$ cat config.mk
export PLATFORM = ihp-sg13g2
export DESIGN_NAME = pfd_charge_pump_flat
export DESIGN_NICKNAME = d
export VERILOG_FILES = /design/src/rtl/pll_pkg.sv /design/src/rtl/pfd_charge_pump_if.sv /design/src/rtl/pll_lock_detect.sv /design/src/rtl/pfd_charge_pump.sv /design/src/flat_wrapper.sv
export SDC_FILE = /design/constraint.sdc
export NUM_CORES = 1
export LEC_CHECK = 0
export ABC_AREA = 1
export BUFFER_PORTS_ARGS = -buffer_cell sg13g2_buf_2
export CAP_MARGIN = 30
export CORE_ASPECT_RATIO = 0.7
export CORE_MARGIN = 22
export CORE_UTILIZATION = 40
export CTS_BUF_LIST = sg13g2_buf_4 sg13g2_buf_8 sg13g2_buf_16
export CTS_CLUSTER_DIAMETER = 100
export DETAILED_ROUTE_END_ITERATION = 8
export REMOVE_ABC_BUFFERS = 1
export SYNTH_ARGS = -nofsm -noshare
export SYNTH_HDL_FRONTEND = slang
export SYNTH_HIERARCHICAL = 1
export SYNTH_SLANG_ARGS = --single-unit
$ cat constraint.sdc
create_clock -name clk -period 4.4 [get_ports clk]
set_input_delay 0.44 -clock clk [delete_from_list [all_inputs] [get_ports clk]]
set_output_delay 0.44 -clock clk [all_outputs]
set_load 0.1 [all_outputs]
$ cat src/rtl/pll_pkg.sv
// pll_pkg: types and widths shared by the PLL front end and the loop filter
package pll_pkg;
  localparam int PLL_CUR_W = 19;
  localparam int PLL_ERR_W = 16;
  typedef enum logic [1:0] {PFD_IDLE, PFD_UP, PFD_DN, PFD_ANTIBL} pfd_state_t;
endpackage

$ cat src/rtl/pfd_charge_pump_if.sv
// pfd_charge_pump_if: reference/feedback inputs and pump/status outputs of the PFD
interface pfd_charge_pump_if;
  import pll_pkg::*;
  logic ref_in;
  logic fb_in;
  logic pump_en;
  logic signed [PLL_CUR_W-1:0] pump_current_real;
  logic up;
  logic dn;
  logic signed [PLL_ERR_W-1:0] phase_err;
  logic phase_err_valid;
  logic slip;
  logic locked;
  modport master (
    output ref_in, fb_in, pump_en,
    input pump_current_real, up, dn, phase_err, phase_err_valid, slip, locked
  );
  modport slave (
    input ref_in, fb_in, pump_en,
    output pump_current_real, up, dn, phase_err, phase_err_valid, slip, locked
  );
endinterface

$ cat src/rtl/pll_lock_detect.sv
// pll_lock_detect: counts consecutive in-window phase errors and flags lock
module pll_lock_detect
  import pll_pkg::*;
#(
  parameter int LOCK_WIN = 1,
  parameter int LOCK_COUNT = 16
) (
  input logic clk,
  input logic reset,
  input logic signed [PLL_ERR_W-1:0] phase_err,
  input logic phase_err_valid,
  input logic slip,
  output logic locked
);
  localparam logic [15:0] LC = 16'(LOCK_COUNT);
  localparam logic [PLL_ERR_W:0] WIN = (PLL_ERR_W+1)'(LOCK_WIN);
  logic [15:0] lock_cnt;
  logic [PLL_ERR_W:0] mag;
  assign mag = phase_err[PLL_ERR_W-1] ? -{1'b1, phase_err} : {1'b0, phase_err};
  // a slip must drop lock in the very cycle it is reported
  assign locked = lock_cnt == LC && !slip;
  always_ff @(posedge clk or posedge reset)
    if (reset) lock_cnt <= '0;
    else if (slip) lock_cnt <= '0;
    else if (phase_err_valid) lock_cnt <= mag > WIN ? '0 : lock_cnt == LC ? lock_cnt : lock_cnt + 16'd1;
endmodule

$ cat src/rtl/pfd_charge_pump.sv
// pfd_charge_pump: phase-frequency detector with signed digital charge pump and lock reporting
module pfd_charge_pump
  import pll_pkg::*;
#(
  parameter int I_PUMP = 2048,
  parameter int ANTI_BL = 2,
  parameter int LOCK_WIN = 1,
  parameter int LOCK_COUNT = 16
) (
  input logic clk,
  input logic reset,
  pfd_charge_pump_if.slave bus
);
  localparam logic signed [PLL_CUR_W-1:0] I_POS = PLL_CUR_W'(I_PUMP);
  localparam logic [15:0] BL_INIT = 16'(ANTI_BL > 0 ? ANTI_BL - 1 : 0);
  localparam pfd_state_t EXIT_ST = ANTI_BL > 0 ? PFD_ANTIBL : PFD_IDLE;
  pfd_state_t state, state_n;
  logic ref_q, fb_q, ref_pend, fb_pend;
  logic ref_rise, fb_rise, ref_e, fb_e;
  logic [14:0] err_cnt, err_cnt_n, err_inc;
  logic [15:0] bl_cnt, bl_cnt_n;
  logic signed [PLL_ERR_W-1:0] err_n;
  logic err_vld_n, slip_n;
  assign ref_rise = bus.ref_in & ~ref_q;
  assign fb_rise = bus.fb_in & ~fb_q;
  // pending flags are only ever set in ANTIBL and consumed in IDLE
  assign ref_e = ref_rise | ref_pend;
  assign fb_e = fb_rise | fb_pend;
  assign err_inc = err_cnt + 15'(err_cnt != '1);
  always_comb begin
    state_n = state;
    err_cnt_n = err_cnt;
    bl_cnt_n = bl_cnt;
    err_n = bus.phase_err;
    err_vld_n = 1'b0;
    slip_n = 1'b0;
    case (state)
      PFD_IDLE: begin
        if (ref_e && fb_e) begin
          state_n = EXIT_ST;
          bl_cnt_n = BL_INIT;
          err_n = '0;
          err_vld_n = 1'b1;
        end else if (ref_e || fb_e) begin
          state_n = ref_e ? PFD_UP : PFD_DN;
          err_cnt_n = 15'd1;
        end
      end
      PFD_UP, PFD_DN: begin
        if (state == PFD_UP ? fb_rise : ref_rise) begin
          state_n = EXIT_ST;
          bl_cnt_n = BL_INIT;
          err_vld_n = 1'b1;
          err_n = state == PFD_UP ? $signed({1'b0, err_cnt}) : -$signed({1'b0, err_cnt});
        end else begin
          err_cnt_n = err_inc;
          slip_n = state == PFD_UP ? ref_rise : fb_rise;
        end
      end
      default: begin
        if (bl_cnt == '0) state_n = PFD_IDLE;
        else bl_cnt_n = bl_cnt - 16'd1;
      end
    endcase
  end
  always_ff @(posedge clk or posedge reset)
    if (reset) begin
      state <= PFD_IDLE;
      ref_q <= 1'b0;
      fb_q <= 1'b0;
      ref_pend <= 1'b0;
      fb_pend <= 1'b0;
      err_cnt <= '0;
      bl_cnt <= '0;
      bus.phase_err <= '0;
      bus.phase_err_valid <= 1'b0;
      bus.slip <= 1'b0;
      bus.up <= 1'b0;
      bus.dn <= 1'b0;
      bus.pump_current_real <= '0;
    end else begin
      state <= state_n;
      ref_q <= bus.ref_in;
      fb_q <= bus.fb_in;
      ref_pend <= state == PFD_ANTIBL ? ref_pend | ref_rise : state == PFD_IDLE ? 1'b0 : ref_pend;
      fb_pend <= state == PFD_ANTIBL ? fb_pend | fb_rise : state == PFD_IDLE ? 1'b0 : fb_pend;
      err_cnt <= err_cnt_n;
      bl_cnt <= bl_cnt_n;
      bus.phase_err <= err_n;
      bus.phase_err_valid <= err_vld_n;
      bus.slip <= slip_n;
      bus.up <= state_n == PFD_UP || state_n == PFD_ANTIBL;
      bus.dn <= state_n == PFD_DN || state_n == PFD_ANTIBL;
      bus.pump_current_real <= !bus.pump_en ? '0 : state_n == PFD_UP ? I_POS : state_n == PFD_DN ? -I_POS : '0;
    end
  pll_lock_detect #(.LOCK_WIN(LOCK_WIN), .LOCK_COUNT(LOCK_COUNT)) u_lock (
    .clk(clk),
    .reset(reset),
    .phase_err(bus.phase_err),
    .phase_err_valid(bus.phase_err_valid),
    .slip(bus.slip),
    .locked(bus.locked)
  );
endmodule

$ cat src/flat_wrapper.sv
// flat-port wrapper written by rule: the top's interface ports become plain ports
module pfd_charge_pump_flat import pll_pkg::*;
#(
  parameter int I_PUMP = 2048,
  parameter int ANTI_BL = 2,
  parameter int LOCK_WIN = 1,
  parameter int LOCK_COUNT = 16
)
  (clk, reset, bus_ref_in, bus_fb_in, bus_pump_en, bus_pump_current_real, bus_up, bus_dn, bus_phase_err, bus_phase_err_valid, bus_slip, bus_locked);
  pfd_charge_pump_if bus_i ();
  input logic clk;
  input logic reset;
  input wire logic [$bits(bus_i.ref_in)-1:0] bus_ref_in;
  input wire logic [$bits(bus_i.fb_in)-1:0] bus_fb_in;
  input wire logic [$bits(bus_i.pump_en)-1:0] bus_pump_en;
  output wire logic [$bits(bus_i.pump_current_real)-1:0] bus_pump_current_real;
  output wire logic [$bits(bus_i.up)-1:0] bus_up;
  output wire logic [$bits(bus_i.dn)-1:0] bus_dn;
  output wire logic [$bits(bus_i.phase_err)-1:0] bus_phase_err;
  output wire logic [$bits(bus_i.phase_err_valid)-1:0] bus_phase_err_valid;
  output wire logic [$bits(bus_i.slip)-1:0] bus_slip;
  output wire logic [$bits(bus_i.locked)-1:0] bus_locked;
  assign bus_i.ref_in = bus_ref_in;
  assign bus_i.fb_in = bus_fb_in;
  assign bus_i.pump_en = bus_pump_en;
  assign bus_pump_current_real = bus_i.pump_current_real;
  assign bus_up = bus_i.up;
  assign bus_dn = bus_i.dn;
  assign bus_phase_err = bus_i.phase_err;
  assign bus_phase_err_valid = bus_i.phase_err_valid;
  assign bus_slip = bus_i.slip;
  assign bus_locked = bus_i.locked;
  pfd_charge_pump #(.I_PUMP(I_PUMP), .ANTI_BL(ANTI_BL), .LOCK_WIN(LOCK_WIN), .LOCK_COUNT(LOCK_COUNT)) u_core (.clk(clk), .reset(reset), .bus(bus_i));
endmodule
# After elaboration in Yosys (flattened, before gate mapping)
# Cells that the tools add are included.
[word_totals]
ff_bits = 92
output_inout_bits = 40
in_bits = 5
wordCells = 93
[classes]
reduce_logical = 16
order_cmp = 1
n_eq_ne = 15
bitwise_logic = 6
n_mux = 36
n_addsub = 5
[ops]
columns = ["cell", "n"]
rows = [
  ["$mux W16", 10],
  ["$pmux W16 S2", 2],
  ["$mux W19", 3],
  ["$mux W15", 3],
  ["$pmux W15 S2", 1],
  ["$gt A17 B1 Y1 const B", 1],
  ["$mux W17", 1],
  ["$neg A17 Y17", 1],
  ["$add A16 B1 Y16 const B", 1],
  ["$eq A16 B5 Y1 const B", 1],
  ["$logic_not A16 Y1", 1],
  ["$neg A15 Y16", 1],
  ["$sub A16 B1 Y16 const B", 1],
  ["$add A15 B1 Y15", 1],
  ["$ne A15 B15 Y1 const B", 1],
  ["$mux W2", 5],
  ["$mux W1", 9],
  ["$eq A2 B2 Y1 const B", 4],
  ["$ne A2 B1 Y1 const B", 3],
  ["$reduce_and A3 Y1", 2],
  ["$reduce_bool A2 Y1", 3],
  ["$eq A2 B1 Y1 const B", 2],
  ["$ne A2 B2 Y1 const B", 2],
  ["$pmux W2 S2", 1],
  ["13 further kinds", 19],
]

# Logic depth before layout (Yosys ltp)
# Gate-level depths: netlist of the first run.
[logic_depth]
word_depth = 11
mapped_depth = 14
ltp_nobuf = 14

# Hierarchy
# The synthesis of the first run kept the hierarchy.
[modules_own_cells]
columns = ["module", "cells_each", "area_each_um2", "instances", "seq_area_each_um2"]
rows = [
  ["pfd_charge_pump", 411, 5671.7, 1, 2792.4],
  ["pll_lock_detect", 143, 1805.3, 1, 783.8],
]

# Worst setup path after synthesis of the first run
# OpenSTA, ideal clock, no wires.
[synth_timing]
path_type = "register to output"
start = "register, netlist name u_core/bus.slip"
end = "output port bus_locked"
stages_incl_launch_ff = 4
t_required_ns = 3.960
slack_ns = 2.049
path_buffers = 0
t_arrival_ns = 1.911
path_cell_list = "dfrbpq_1 nor3_1 inv_1 nor4_1"
[synth_between]
elab_chain_len = 2
[synth_rtl]
columns = ["element", "line_no", "source"]
rows = [
  ["$logic_not A1 Y1", "pll_lock_detect.sv:21", "assign locked = lock_cnt == LC && !slip;"],
  ["$logic_and A1 B1 Y1", "pll_lock_detect.sv:21", ""],
  ["end, declared", "flat_wrapper.sv:22", "output wire logic [$bits(bus_i.locked)-1:0] bus_locked;"],
]
# No other way between the ends.

==> metrics.log, run 1 <==
[metrics] GR Overflow Total: 0
[metrics] Comb power frac: around 3.7%
[metrics] starting DRC count in detailed routing: between 150 and 200
[metrics] worst-case clock buffer depth: 2
[metrics] power density relative to cell area: about 200 mW/mm2
[metrics] count of distinct cell types in the synthesized netlist: 28
[metrics] total routing resource utilization after global routing: 5.85%
[metrics] Metal4 WL post-DR: 238 um
[metrics] status: finished with violations
[metrics] clock share of power: 44.8%
[metrics] first-pass GRT wire length: approximately 22000 um
[metrics] routed via count: 3648
[metrics] share of post-route cells with drive strength above 1: 10.3%
[metrics] Main synth FF type: dfrbpq_1
[metrics] largest cells by area after synthesis: dfrbpq_1 48%, nand2_1 12%, o21ai_1 5.5%
[metrics] routability-driven placement congestion ratio: 0.523
[metrics] Worst Setup Slack, final: 2030 ps
[metrics] count leader, synth: nand2_1
[metrics] count of input and output buffers: 33
[metrics] H-tree lvl count: 4
[metrics] shortest clock period the worst path allows after layout: 2370 ps
[metrics] critical setup path kind: flop to flop
[metrics] final antenna-violating net count: 0
[metrics] post-synthesis cell type with the largest combined area: dfrbpq_1
[metrics] clock-pin slew on the worst setup and hold paths: 30 ps
[metrics] vias per cell: 5.87
[metrics] worst hold-check path type: input port to flop
[metrics] detailed-routed wire length on Metal3: slightly below 7000 um
[metrics] RSZ-0062 raised after global routing: no
[metrics] Synth Register Bits: 73
[metrics] die outline width: approximately 210 um
[metrics] setup slack of the worst register-to-register path: 2030 ps
[metrics] net switching fraction of the power: 16.3%
[metrics] buffer count from post-CTS setup fixing: 0
[metrics] startpoint kind of the worst setup timing path: flop
[metrics] failing checks: fanout limit
[metrics] clock tree from TritonCTS: done
[metrics] required time reported for the critical path endpoint: 4580 ps
[metrics] die boundary height: 158 um
[metrics] cts bufs inserted: 17
[metrics] kind of end point of the critical path: flop
[metrics] Metal2 Routed Length: 6480 um
[metrics] max-slew violation total from the final report: 0
[metrics] power share of the sequential group: around half
[metrics] Starting Density: 40.4%
[metrics] overall routed net length: 13500 um
[metrics] Power Internal: 0.00144 W
[metrics] max-capacitance violation count: 0
[metrics] length of the first detailed-routing pass in iterations: 4
[metrics] final setup TNS: 0 ps
[metrics] residual DRC count: 0
[metrics] final setup violating endpoints: 0
[metrics] Area growth, synth to finish: 15.3%
[metrics] average wire length per cell after detail routing: 21.8 um
[metrics] Post-Place Worst Slack: 2060 ps
[metrics] cell types with the highest counts after synthesis: 128 x nand2_1, 73 x dfrbpq_1, 66 x inv_1, 54 x nor2_1, 45 x o21ai_1
[metrics] data arrival time of the worst path: approximately 2500 ps
[metrics] Placed Instances: between 500 and 600
[metrics] register area share after synthesis: 47.8%
[metrics] Tap Count: 0
[metrics] average cell area after synthesis: 13.5 um2
[metrics] Skew-Pair Late Insertion Delay: 300 ps
[metrics] largest voltage drop on the vdd net: roughly 0.015 V
[metrics] vias in the first global route: 3711
[metrics] final worst clock skew: 4.66 ps
[metrics] Slew Limit Headroom: 83.8%
[metrics] top-level I/O count: 45
[metrics] final non-filler cell total: 621
[metrics] peak clock frequency supported by timing: 423 MHz
[metrics] total of cells resized after clock tree synthesis: 0
[metrics] Std-Cell Rows: 30
[metrics] CTS hold repair buffers: 0
[metrics] crit path max fanout: 8
[metrics] Synth top area share: 47.8%
[metrics] estimated wirelength of the detail-placed design: 10600 um
[metrics] die outline area: around 0.033 mm2
[metrics] count of endpoints failing hold in the final timing report: 0
[metrics] Lkg Pwr: about 660 nW
[metrics] switching pwr: 0.000282 W
[metrics] Worst Tran Pin Value: slightly above 400 ps
[metrics] number of nets at the end of the flow: 621
[metrics] initial antenna violation count: 0
[metrics] area of the mapped netlist: around 0.0075 mm2
[metrics] number of clock sinks: 73
[metrics] Root Buffer Master: buf_8
[metrics] synthesized instance count: approximately 550
[metrics] placeable core area: approximately 0.019 mm2
[metrics] YS warnings: 5
[metrics] pins over their fanout limit: 1
[metrics] fraction of the cycle the final worst path needs: 53.8%
[metrics] pin count of the biggest net entering global routing: 17
[metrics] number of diodes added for antenna fixing: 0
-- placed cells by master (no fill, tap or decap), types with 3 or more instances in the layout --
master / Yosys / routed
dfrbpq_1: 73 / 73
a21o_1: 3 / 3
buf_1: 25 / 31
nand2b_1: 11 / 11
nor2_1: 54 / 54
nand4_1: 4 / 4
inv_1: 66 / 73
buf_16: 0 / 16
nor3_2: 5 / 5
a22oi_1: 4 / 4
nor2b_1: 7 / 7
buf_2: 5 / 33
nand3_1: 37 / 37
tielo: 1 / 11
nor4_1: 4 / 4
nand2_2: 4 / 4
nor3_1: 25 / 25
xnor2_1: 8 / 8
o21ai_1: 45 / 45
nand2_1: 128 / 128
and2_1: 5 / 5
a21oi_1: 30 / 30
-- final cells by class --
| class | count | area, um2 |
|---|---|---|
| clock buffer | 17 | 749 |
| fill | 1143 | 9890 |
| clock inverter | 7 | 38.1 |
| inverter | 67 | 367 |
| sequential | 73 | 3580 |
| tie | 11 | 79.8 |
| multi-input combinational | 382 | 3290 |
| timing repair buffer | 64 | 524 |
-- path summary, 6_finish.rpt --
check                                   from                         end  depth (start not counted)
max in group asynchronous              reset     u_core/bus.phase_err[1]                          5
setup / recovery            u_core/bl_cnt[0]          u_core/err_cnt[10]                         13
setup reg to reg            u_core/bl_cnt[0]          u_core/err_cnt[10]                         13
hold / removal                     bus_fb_in                 u_core/fb_q                          1
hold reg to reg            u_core/bl_cnt[15]           u_core/bl_cnt[15]                          2
min in group asynchronous              reset  u_core/u_lock/lock_cnt[14]                          2
-- layer usage --
layer | up-vias | GRT usage (%) | share of wire, %
Metal2 | 1639 | 13.1 | 48
Metal4 | 0 | 0 | 1.8
Metal3 | 61 | 10.6 | 50
Metal5 | - | 0 | 0
Metal1 | 1948 | - | -
-- state kept, by name (all words and copies together) (netlist names), 2 cells and up --
register and cells:
u_core/bl_cnt 16, u_core/bus.phase_err 16, u_core/bus.pump_current_real 2, u_core/err_cnt 15, u_core/u_lock/lock_cnt 16
-- stage by stage --
step,hold WS (ps),utilization (%),power [W],cell area (um2)
global route,214,46.6,0.00177,8620
finish,237,46.6,0.00173,8620
global placement,269,42.3,0.000960,7830
floorplan,249,-,0.000948,7310
CTS,225,46.6,0.00174,8620
detailed placement,273,42.3,0.000960,7830
-- power groups by stage --
stage          sequential [W]  combinational (W)  clock, W
4_1_cts              0.000890          0.0000637  0.000784
2_1_floorplan        0.000914          0.0000340         0
3_5_place_dp         0.000897          0.0000634         0
6_report             0.000890          0.0000637  0.000773
3_3_place_gp         0.000897          0.0000630         0
5_1_grt              0.000890          0.0000676  0.000810
-- worst max-delay path, stage by stage, from the launching register on --
cell and delay (ps):
dfrbpq_1 200, nor2_2 90, nand3_1 170, nor3_2 170, nand3_1 190, nor3_2 150, nand3_1 190, nor3_2 160
nand3_1 130, a22oi_1 230, buf_1 200, buf_1 190, nand3_1 110, nand2_1 60
-- kinds of logic after synthesis --
| kind of cell | share of synthesized area [%] |
|---|---|
| AOI/OAI and AO/OA | 10.6 |
| xor gates and xnor gates | 1.55 |
| buffers and inverters | 8.13 |
| DFF | 47.8 |
| other | 0.0971 |
| and+or+nand+nor | 31.8 |
Power figures use the tool's default switching activity.
==> run 2: changes to the inputs <==
clock period = 2.5 ns   (was 4.4 ns; I/O delays follow)
==> run 2 against run 1 <==
  * The flow still finishes with violations (fanout limit)
  * Non-clock buffer count is 1 higher
  * Critical path depth is the same
  * Via count fell by 0.49%
  * Power up 77%
  * Clock skew rose by 3.5 ps
  * Register-to-register slack worse by 1800 ps
  * Clock power rose by 77%
  * Critical endpoint is now u_core/bl_cnt[13]
  * Core utilization hardly changed
  * Count of clock-buffer cells in the layout unchanged
==> metrics.log, run 2 (same netlist as run 1, synthesis figures left out) <==
[metrics] first-pass GRT wire length: 22000 um (was 21900 um)
[metrics] final non-filler cell total: 622 (was 621)
[metrics] number of clock sinks: 73 (unchanged)
[metrics] routability-driven placement congestion ratio: 0.522 (was 0.523)
[metrics] H-tree lvl count: 4 (unchanged)
[metrics] fraction of the cycle the final worst path needs: 91.3% (was 53.8%)
[metrics] final-layout fill cell count: 1116 (was 1143)
[metrics] status: finished with violations (unchanged)
[metrics] max-capacitance violation count: 0 (unchanged)
[metrics] clock tree from TritonCTS: done (unchanged)
[metrics] shortest clock period the worst path allows after layout: 2280 ps (was 2370 ps)
[metrics] length of the first detailed-routing pass in iterations: 4 (unchanged)
[metrics] CTS hold repair buffers: 0 (unchanged)
[metrics] final core utilization: 46.6% (about the same)
[metrics] total routing resource utilization after global routing: 5.87% (was 5.85%)
[metrics] final worst clock skew: 8.14 ps (was 4.66 ps)
[metrics] cts bufs inserted: 17 (unchanged)
[metrics] largest voltage drop on the vdd net: 0.00970 V (was 0.0147 V)
[metrics] top library cells by usage in the layout, fill and taps aside: 128 x nand2_1, 73 x inv_1, 73 x dfrbpq_1 (unchanged)
[metrics] Lkg Pwr: 662 nW (was 657 nW)
[metrics] die outline area: 0.0329 mm2 (unchanged)
[metrics] pin count of the biggest net entering global routing: 17 (unchanged)
[metrics] Tap Count: 0 (unchanged)
[metrics] required time reported for the critical path endpoint: 2660 ps (was 4580 ps)
[metrics] buffer count from post-CTS setup fixing: 0 (unchanged)
[metrics] max-slew violation total from the final report: 0 (unchanged)
[metrics] Worst Tran Pin Value: 373 ps (was 406 ps)
[metrics] final setup violating endpoints: 0 (unchanged)
[metrics] placeable core area: 0.0185 mm2 (unchanged)
[metrics] startpoint kind of the worst setup timing path: flop (unchanged)
[metrics] Largest regs: u_core/bl_cnt (16), u_core/bus.phase_err (16), u_core/u_lock/lock_cnt (16) (unchanged)
[metrics] Post-Place Worst Slack: 265 ps (was 2060 ps)
[metrics] Hold Path Cell Cnt: 1 (unchanged)
[metrics] Root Buffer Master: buf_8 (unchanged)
[metrics] worst-case clock buffer depth: 2 (unchanged)
[metrics] setup slack of the worst register-to-register path: 220 ps (was 2030 ps)
[metrics] die boundary height: 158 um (unchanged)
[metrics] critical setup path kind: flop to flop (unchanged)
[metrics] crit path max fanout: 8 (unchanged)
[metrics] estimated wirelength of the detail-placed design: 10500 um (was 10600 um)
[metrics] failing checks: fanout limit (unchanged)
[metrics] top-level I/O count: 45 (unchanged)
[metrics] pins over their fanout limit: 1 (unchanged)
[metrics] die outline width: 207 um (unchanged)
[metrics] share of post-route cells with drive strength above 1: 10.5% (was 10.3%)
[metrics] final worst hold slack: 54.8 ps (was 237 ps)
[metrics] Placed Instances: 598 (was 597)
[metrics] average wire length per cell after detail routing: 21.8 um (about the same)
[metrics] data arrival time of the worst path: 2440 ps (was 2540 ps)
[metrics] routed via count: 3630 (was 3648)
[metrics] Skew-Pair Late Insertion Delay: 300 ps (about the same)
[metrics] clock-pin slew on the worst setup and hold paths: 30 ps (about the same)
[metrics] kind of end point of the critical path: flop (unchanged)
[metrics] Slew Limit Headroom: 85.1% (was 83.8%)
[metrics] Starting Density: 40.4% (unchanged)
[metrics] total power of the final layout: 0.00305 W (was 0.00173 W)
[metrics] RSZ-0062 raised after global routing: no (unchanged)
[metrics] total of cells resized after clock tree synthesis: 0 (unchanged)
[metrics] power density relative to cell area: 353 mW/mm2 (was 200 mW/mm2)
[metrics] vias in the first global route: 3716 (was 3711)
[metrics] Worst Setup Slack, final: 217 ps (was 2030 ps)
[metrics] residual DRC count: 0 (unchanged)
[metrics] count of endpoints failing hold in the final timing report: 0 (unchanged)
[metrics] initial antenna violation count: 0 (unchanged)
[metrics] GR Overflow Total: 0 (unchanged)
[metrics] hold path start: bus_fb_in (unchanged)
[metrics] Area growth, synth to finish: 15.4% (was 15.3%)
[metrics] most common cell after layout, fill and taps aside: nand2_1 (unchanged)
[metrics] starting DRC count in detailed routing: 143 (was 190)
[metrics] origin of the critical flop-to-flop path: u_core/bl_cnt[0] (unchanged)
[metrics] Std-Cell Rows: 30 (unchanged)
[metrics] number of nets at the end of the flow: 622 (was 621)
[metrics] number of diodes added for antenna fixing: 0 (unchanged)
[metrics] overall routed net length: 13600 um (was 13500 um)
[metrics] worst hold-check path type: input port to flop (unchanged)
[metrics] r2r worst-path depth: 13 (unchanged)
[metrics] final antenna-violating net count: 0 (unchanged)
[metrics] peak clock frequency supported by timing: 438 MHz (was 423 MHz)
[metrics] start point of the critical path: u_core/bl_cnt[0] (unchanged)
[metrics] count of input and output buffers: 33 (unchanged)
[metrics] vias per cell: 5.84 (was 5.87)
==> run 2: cell count changes in the layout (fill, tap and decap cells not counted) <==
cell,before,now
buf_2,33,34
==> run 2: cell type report <==
cell class	instances	area [um2]	share of cell area, %
Clock buffer	17	749	8.68
Clock inverter	7	38.1	0.442
Inverter	67	367	4.25
Multi-Input combinational cell	382	3290	38.1
Sequential cell	73	3580	41.4
Tie cell	11	79.8	0.925
Timing Repair Buffer	65	533	6.18
==> run 2: power breakdown <==
group / switching (W) / total [W] / internal [W]
Clock: 0.000405 / 0.00137 / 0.000965
Combinational: 0.0000946 / 0.000112 / 0.0000172
Sequential: 0.00000725 / 0.00157 / 0.00156
==> run 2: final timing paths <==
path / to
min in group asynchronous: u_core/u_lock/lock_cnt[9]
min reg2reg: u_core/bl_cnt[15]
min: u_core/fb_q
max reg2reg: u_core/bl_cnt[13]
max in group asynchronous: u_core/bus.phase_err[12]
max: u_core/bl_cnt[13]
==> run 2: layer usage <==
metal	wire length [um]	global-route usage [%]	share of wire [%]
Metal5	12	0	0.088
Metal4	197	0	1.5
Metal3	6790	10.7	50
Metal2	6560	13.1	48
==> run 2: stage by stage <==
stage / instance area [um2] / TNS [ps]
global placement: 7840 / 0
detailed placement: 7840 / 0
CTS: 8630 / 0
global route: 8630 / 0
finish: 8630 / 0
floorplan: 7310 / -2760
==> run 2: worst max-delay path, stage by stage (launching register included) <==
cell and delay, ps:
dfrbpq_1 200, nor2_2 90, nand3_1 170, nor3_2 180, nand3_1 220, nor3_2 170, nand3_1 200, nor3_2 160
nand3_1 130, a22oi_1 110, buf_1 190, buf_1 210, nand2_1 80, o21ai_1 50
==> run 3: changes to the inputs <==
ABC_AREA = 0   (was 1)
CORE_MARGIN = 20   (was 22)
SKIP_CTS_REPAIR_TIMING = 1   (was unset)
==> run 3 against run 2 <==
  * The run still ends with fanout limit unresolved
  * Flip-flop and latch count unchanged
  * Global-route usage up 0.32 points
  * Non-clock buffer count down 6
  * Synthesized area decreased by 2.3%
  * Sequential power is 3% lower
  * Cell count is 16% lower
  * Critical endpoint is now u_core/bl_cnt[0]
  * Largest cell class unchanged
==> metrics.log, run 3 <==
[metrics] Std-Cell Rows: 29 (was 30)
[metrics] die outline area: 0.0309 mm2 (was 0.0329 mm2)
[metrics] crit path max fanout: 6 (was 8)
[metrics] shortest clock period the worst path allows after layout: 1670 ps (was 2280 ps)
[metrics] cts bufs inserted: 17 (unchanged)
[metrics] Lkg Pwr: 633 nW (was 662 nW)
[metrics] Root Buffer Master: buf_8 (unchanged)
[metrics] worst-case clock buffer depth: 2 (unchanged)
[metrics] Skew-Pair Late Insertion Delay: 300 ps (about the same)
[metrics] final antenna-violating net count: 0 (unchanged)
[metrics] pins over their fanout limit: 1 (unchanged)
[metrics] routability-driven placement congestion ratio: 0.510 (was 0.522)
[metrics] largest voltage drop on the vdd net: 0.00494 V (was 0.00970 V)
[metrics] fraction of the cycle the final worst path needs: 66.6% (was 91.3%)
[metrics] required time reported for the critical path endpoint: 2670 ps (was 2660 ps)
[metrics] Main synth FF type: dfrbpq_1 (unchanged)
[metrics] YS warnings: 5 (unchanged)
[metrics] final setup TNS: 0 ps (unchanged)
[metrics] Starting Density: 41.3% (was 40.4%)
[metrics] average wire length per cell after detail routing: 26.3 um (was 21.8 um)
[metrics] top library cells by usage in the layout, fill and taps aside: 73 x dfrbpq_1, 53 x o21ai_1, 43 x nand2_1 (was 128 x nand2_1, 73 x inv_1, 73 x dfrbpq_1)
[metrics] Metal2 Routed Length: 6470 um (was 6560 um)
[metrics] Area growth, synth to finish: 14.2% (was 15.4%)
[metrics] length of the first detailed-routing pass in iterations: 4 (unchanged)
[metrics] count leader, synth: dfrbpq_1 (was nand2_1)
[metrics] estimated wirelength of the detail-placed design: 10500 um (about the same)
[metrics] final non-filler cell total: 520 (was 622)
[metrics] total routing resource utilization after global routing: 6.19% (was 5.87%)
[metrics] status: finished with violations (unchanged)
[metrics] hold path start: bus_ref_in (was bus_fb_in)
[metrics] vias per cell: 6.48 (was 5.84)
[metrics] Metal4 WL post-DR: 268 um (was 197 um)
[metrics] RSZ-0062 raised after global routing: no (unchanged)
[metrics] initial antenna violation count: 0 (unchanged)
[metrics] synthesized instance count: 463 (was 554)
[metrics] routed via count: 3369 (was 3630)
[metrics] origin of the critical flop-to-flop path: u_core/bl_cnt[0] (unchanged)
[metrics] largest cells by area after synthesis: dfrbpq_1 49%, o21ai_1 6.6%, nand2_1 4.3% (was dfrbpq_1 48%, nand2_1 12%, o21ai_1 5.5%)
[metrics] count of distinct cell types in the synthesized netlist: 33 (was 28)
[metrics] overall routed net length: 13700 um (was 13600 um)
[metrics] number of nets at the end of the flow: 520 (was 622)
[metrics] Placed Instances: 496 (was 598)
[metrics] worst hold-check path type: input port to flop (unchanged)
[metrics] final setup violating endpoints: 0 (unchanged)
[metrics] final-layout fill cell count: 1030 (was 1116)
[metrics] clock share of power: 46.2% (was 45.0%)
[metrics] final core utilization: 47.2% (was 46.6%)
[metrics] kind of end point of the critical path: flop (unchanged)
[metrics] die outline width: 202 um (was 207 um)
[metrics] area of the mapped netlist: 0.00731 mm2 (was 0.00748 mm2)
[metrics] Slew Limit Headroom: 82.5% (was 85.1%)
[metrics] register area share after synthesis: 48.9% (was 47.8%)
[metrics] residual DRC count: 0 (unchanged)
[metrics] cell types with the highest counts after synthesis: 73 x dfrbpq_1, 53 x o21ai_1, 43 x nand2_1, 35 x nor2_1 (was 128 x nand2_1, 73 x dfrbpq_1, 66 x inv_1, 54 x nor2_1, 45 x o21ai_1)
[metrics] GR Overflow Total: 0 (unchanged)
[metrics] H-tree lvl count: 4 (unchanged)
[metrics] clock tree from TritonCTS: done (unchanged)
[metrics] post-synthesis cell type with the largest combined area: dfrbpq_1 (unchanged)
[metrics] failing checks: fanout limit (unchanged)
[metrics] critical setup path kind: flop to flop (unchanged)
[metrics] Largest regs: u_core/bl_cnt (16), u_core/bus.phase_err (16), u_core/u_lock/lock_cnt (16) (unchanged)
[metrics] power density relative to cell area: 354 mW/mm2 (was 353 mW/mm2)
[metrics] startpoint kind of the worst setup timing path: flop (unchanged)
[metrics] share of post-route cells with drive strength above 1: 11.9% (was 10.5%)
[metrics] Synth top area share: 48.9% (was 47.8%)
[metrics] die boundary height: 153 um (was 158 um)
[metrics] clock-pin slew on the worst setup and hold paths: 30 ps (about the same)
[metrics] power share of the sequential group: 51.9% (was 51.4%)
[metrics] Tap Count: 0 (unchanged)
[metrics] detailed-routed wire length on Metal3: 6950 um (was 6790 um)
[metrics] first-pass GRT wire length: 22200 um (was 22000 um)
[metrics] total power of the final layout: 0.00296 W (was 0.00305 W)
[metrics] max-capacitance violation count: 0 (unchanged)
[metrics] count of endpoints failing hold in the final timing report: 0 (unchanged)
[metrics] switching pwr: 0.000452 W (was 0.000507 W)
[metrics] placeable core area: 0.0177 mm2 (was 0.0185 mm2)
[metrics] pin count of the biggest net entering global routing: 17 (unchanged)
[metrics] peak clock frequency supported by timing: 600 MHz (was 438 MHz)
[metrics] data arrival time of the worst path: 1840 ps (was 2440 ps)
[metrics] vias in the first global route: 3608 (was 3716)
[metrics] Worst Tran Pin Value: 438 ps (was 373 ps)
[metrics] final worst clock skew: 8.59 ps (was 8.14 ps)
[metrics] starting DRC count in detailed routing: 150 (was 143)
[metrics] number of clock sinks: 73 (unchanged)
[metrics] Comb power frac: 1.9% (was 3.7%)
[metrics] start point of the critical path: u_core/bl_cnt[0] (unchanged)
[metrics] number of diodes added for antenna fixing: 0 (unchanged)
[metrics] Synth Register Bits: 73 (unchanged)
[metrics] count of input and output buffers: 33 (unchanged)
[metrics] max-slew violation total from the final report: 0 (unchanged)
[metrics] most common cell after layout, fill and taps aside: dfrbpq_1 (was nand2_1)
[metrics] Power Internal: 0.00250 W (was 0.00254 W)
[metrics] average cell area after synthesis: 15.8 um2 (was 13.5 um2)
[metrics] net switching fraction of the power: 15.3% (was 16.6%)
[metrics] top-level I/O count: 45 (unchanged)
==> run 3: cell types whose count changed after synthesis, sizes merged, moves of 15 or more <==
cell	before	now
xor2	0	15
nor3	30	11
nand2	132	43
nand3	37	19
a22oi	4	19
nor2	56	36
inv	67	31
==> run 3: power groups by stage <==
stage	clock network (W)	logic [W]	registers, W
3_3_place_gp	0	0.0000565	0.00155
5_1_grt	0.00143	0.0000615	0.00153
2_1_floorplan	0	0.0000452	0.00155
6_report	0.00136	0.0000575	0.00153
4_1_cts	0.00138	0.0000570	0.00153
3_5_place_dp	0	0.0000569	0.00155
==> run 3: critical path, cell delays in order, from the launching register on <==
cell and delay (ps):
dfrbpq_1 220, nor4_1 410, and3_1 260, a21o_1 190, buf_1 170, nand2_1 150, mux2_1 150
==> run 3: kinds of logic (layout without fill, tap and decap cells) <==
| group | after synthesis | in the layout | share of synthesized area [%] |
|---|---|---|---|
| XOR/XNOR | 28 | 28 | 5.56 |
| buffers and inverters | 67 | 114 | 6.61 |
| multiplexers | 3 | 3 | 0.745 |
| other | 1 | 11 | 0.0993 |
| flip-flops | 73 | 73 | 48.9 |
| AND/OR/NAND/NOR | 190 | 190 | 24.4 |
| AO/OA/AOI/OAI | 101 | 101 | 13.6 |
==> run 3: cell type report <==
| class | instances | area, um2 | share of cell area [%] |
|---|---|---|---|
| flip-flops and latches | 73 | 3580 | 42.9 |
| multi-input cells | 322 | 3240 | 38.8 |
| clock buffers | 17 | 749 | 8.98 |
| repair buffers | 59 | 490 | 5.87 |
| inverters | 31 | 169 | 2.02 |
| tie cells | 11 | 79.8 | 0.957 |
| clock inverters | 7 | 38.1 | 0.457 |
==> run 3: per-stage QoR <==
stage,instance area (um2),worst slack [ps],hold slack (ps)
after floorplan,7070,166,265
after global placement,7560,913,284
final,8340,834,50.5
after detailed placement,7560,868,285
after global routing,8340,725,38.7
after CTS,8340,853,41.8
==> run 3: worst paths after layout <==
kind,to,slack (ps),cells after the start
min,u_core/ref_q,50,1
max,u_core/bl_cnt[0],830,6
max in group asynchronous,u_core/err_cnt[5],1450,5
min reg2reg,u_core/bl_cnt[15],290,1
max reg2reg,u_core/bl_cnt[0],830,6
min in group asynchronous,u_core/bus.phase_err[9],290,2
==> run 3: layer usage <==
metal | vias to the layer above | track usage (%) | part of all wire, %
Metal1 | 1745 | - | -
Metal2 | 1562 | 13.5 | 47
Metal3 | 62 | 11.4 | 51
Metal4 | 0 | 0 | 2.0
Metal5 | - | 0 | 0
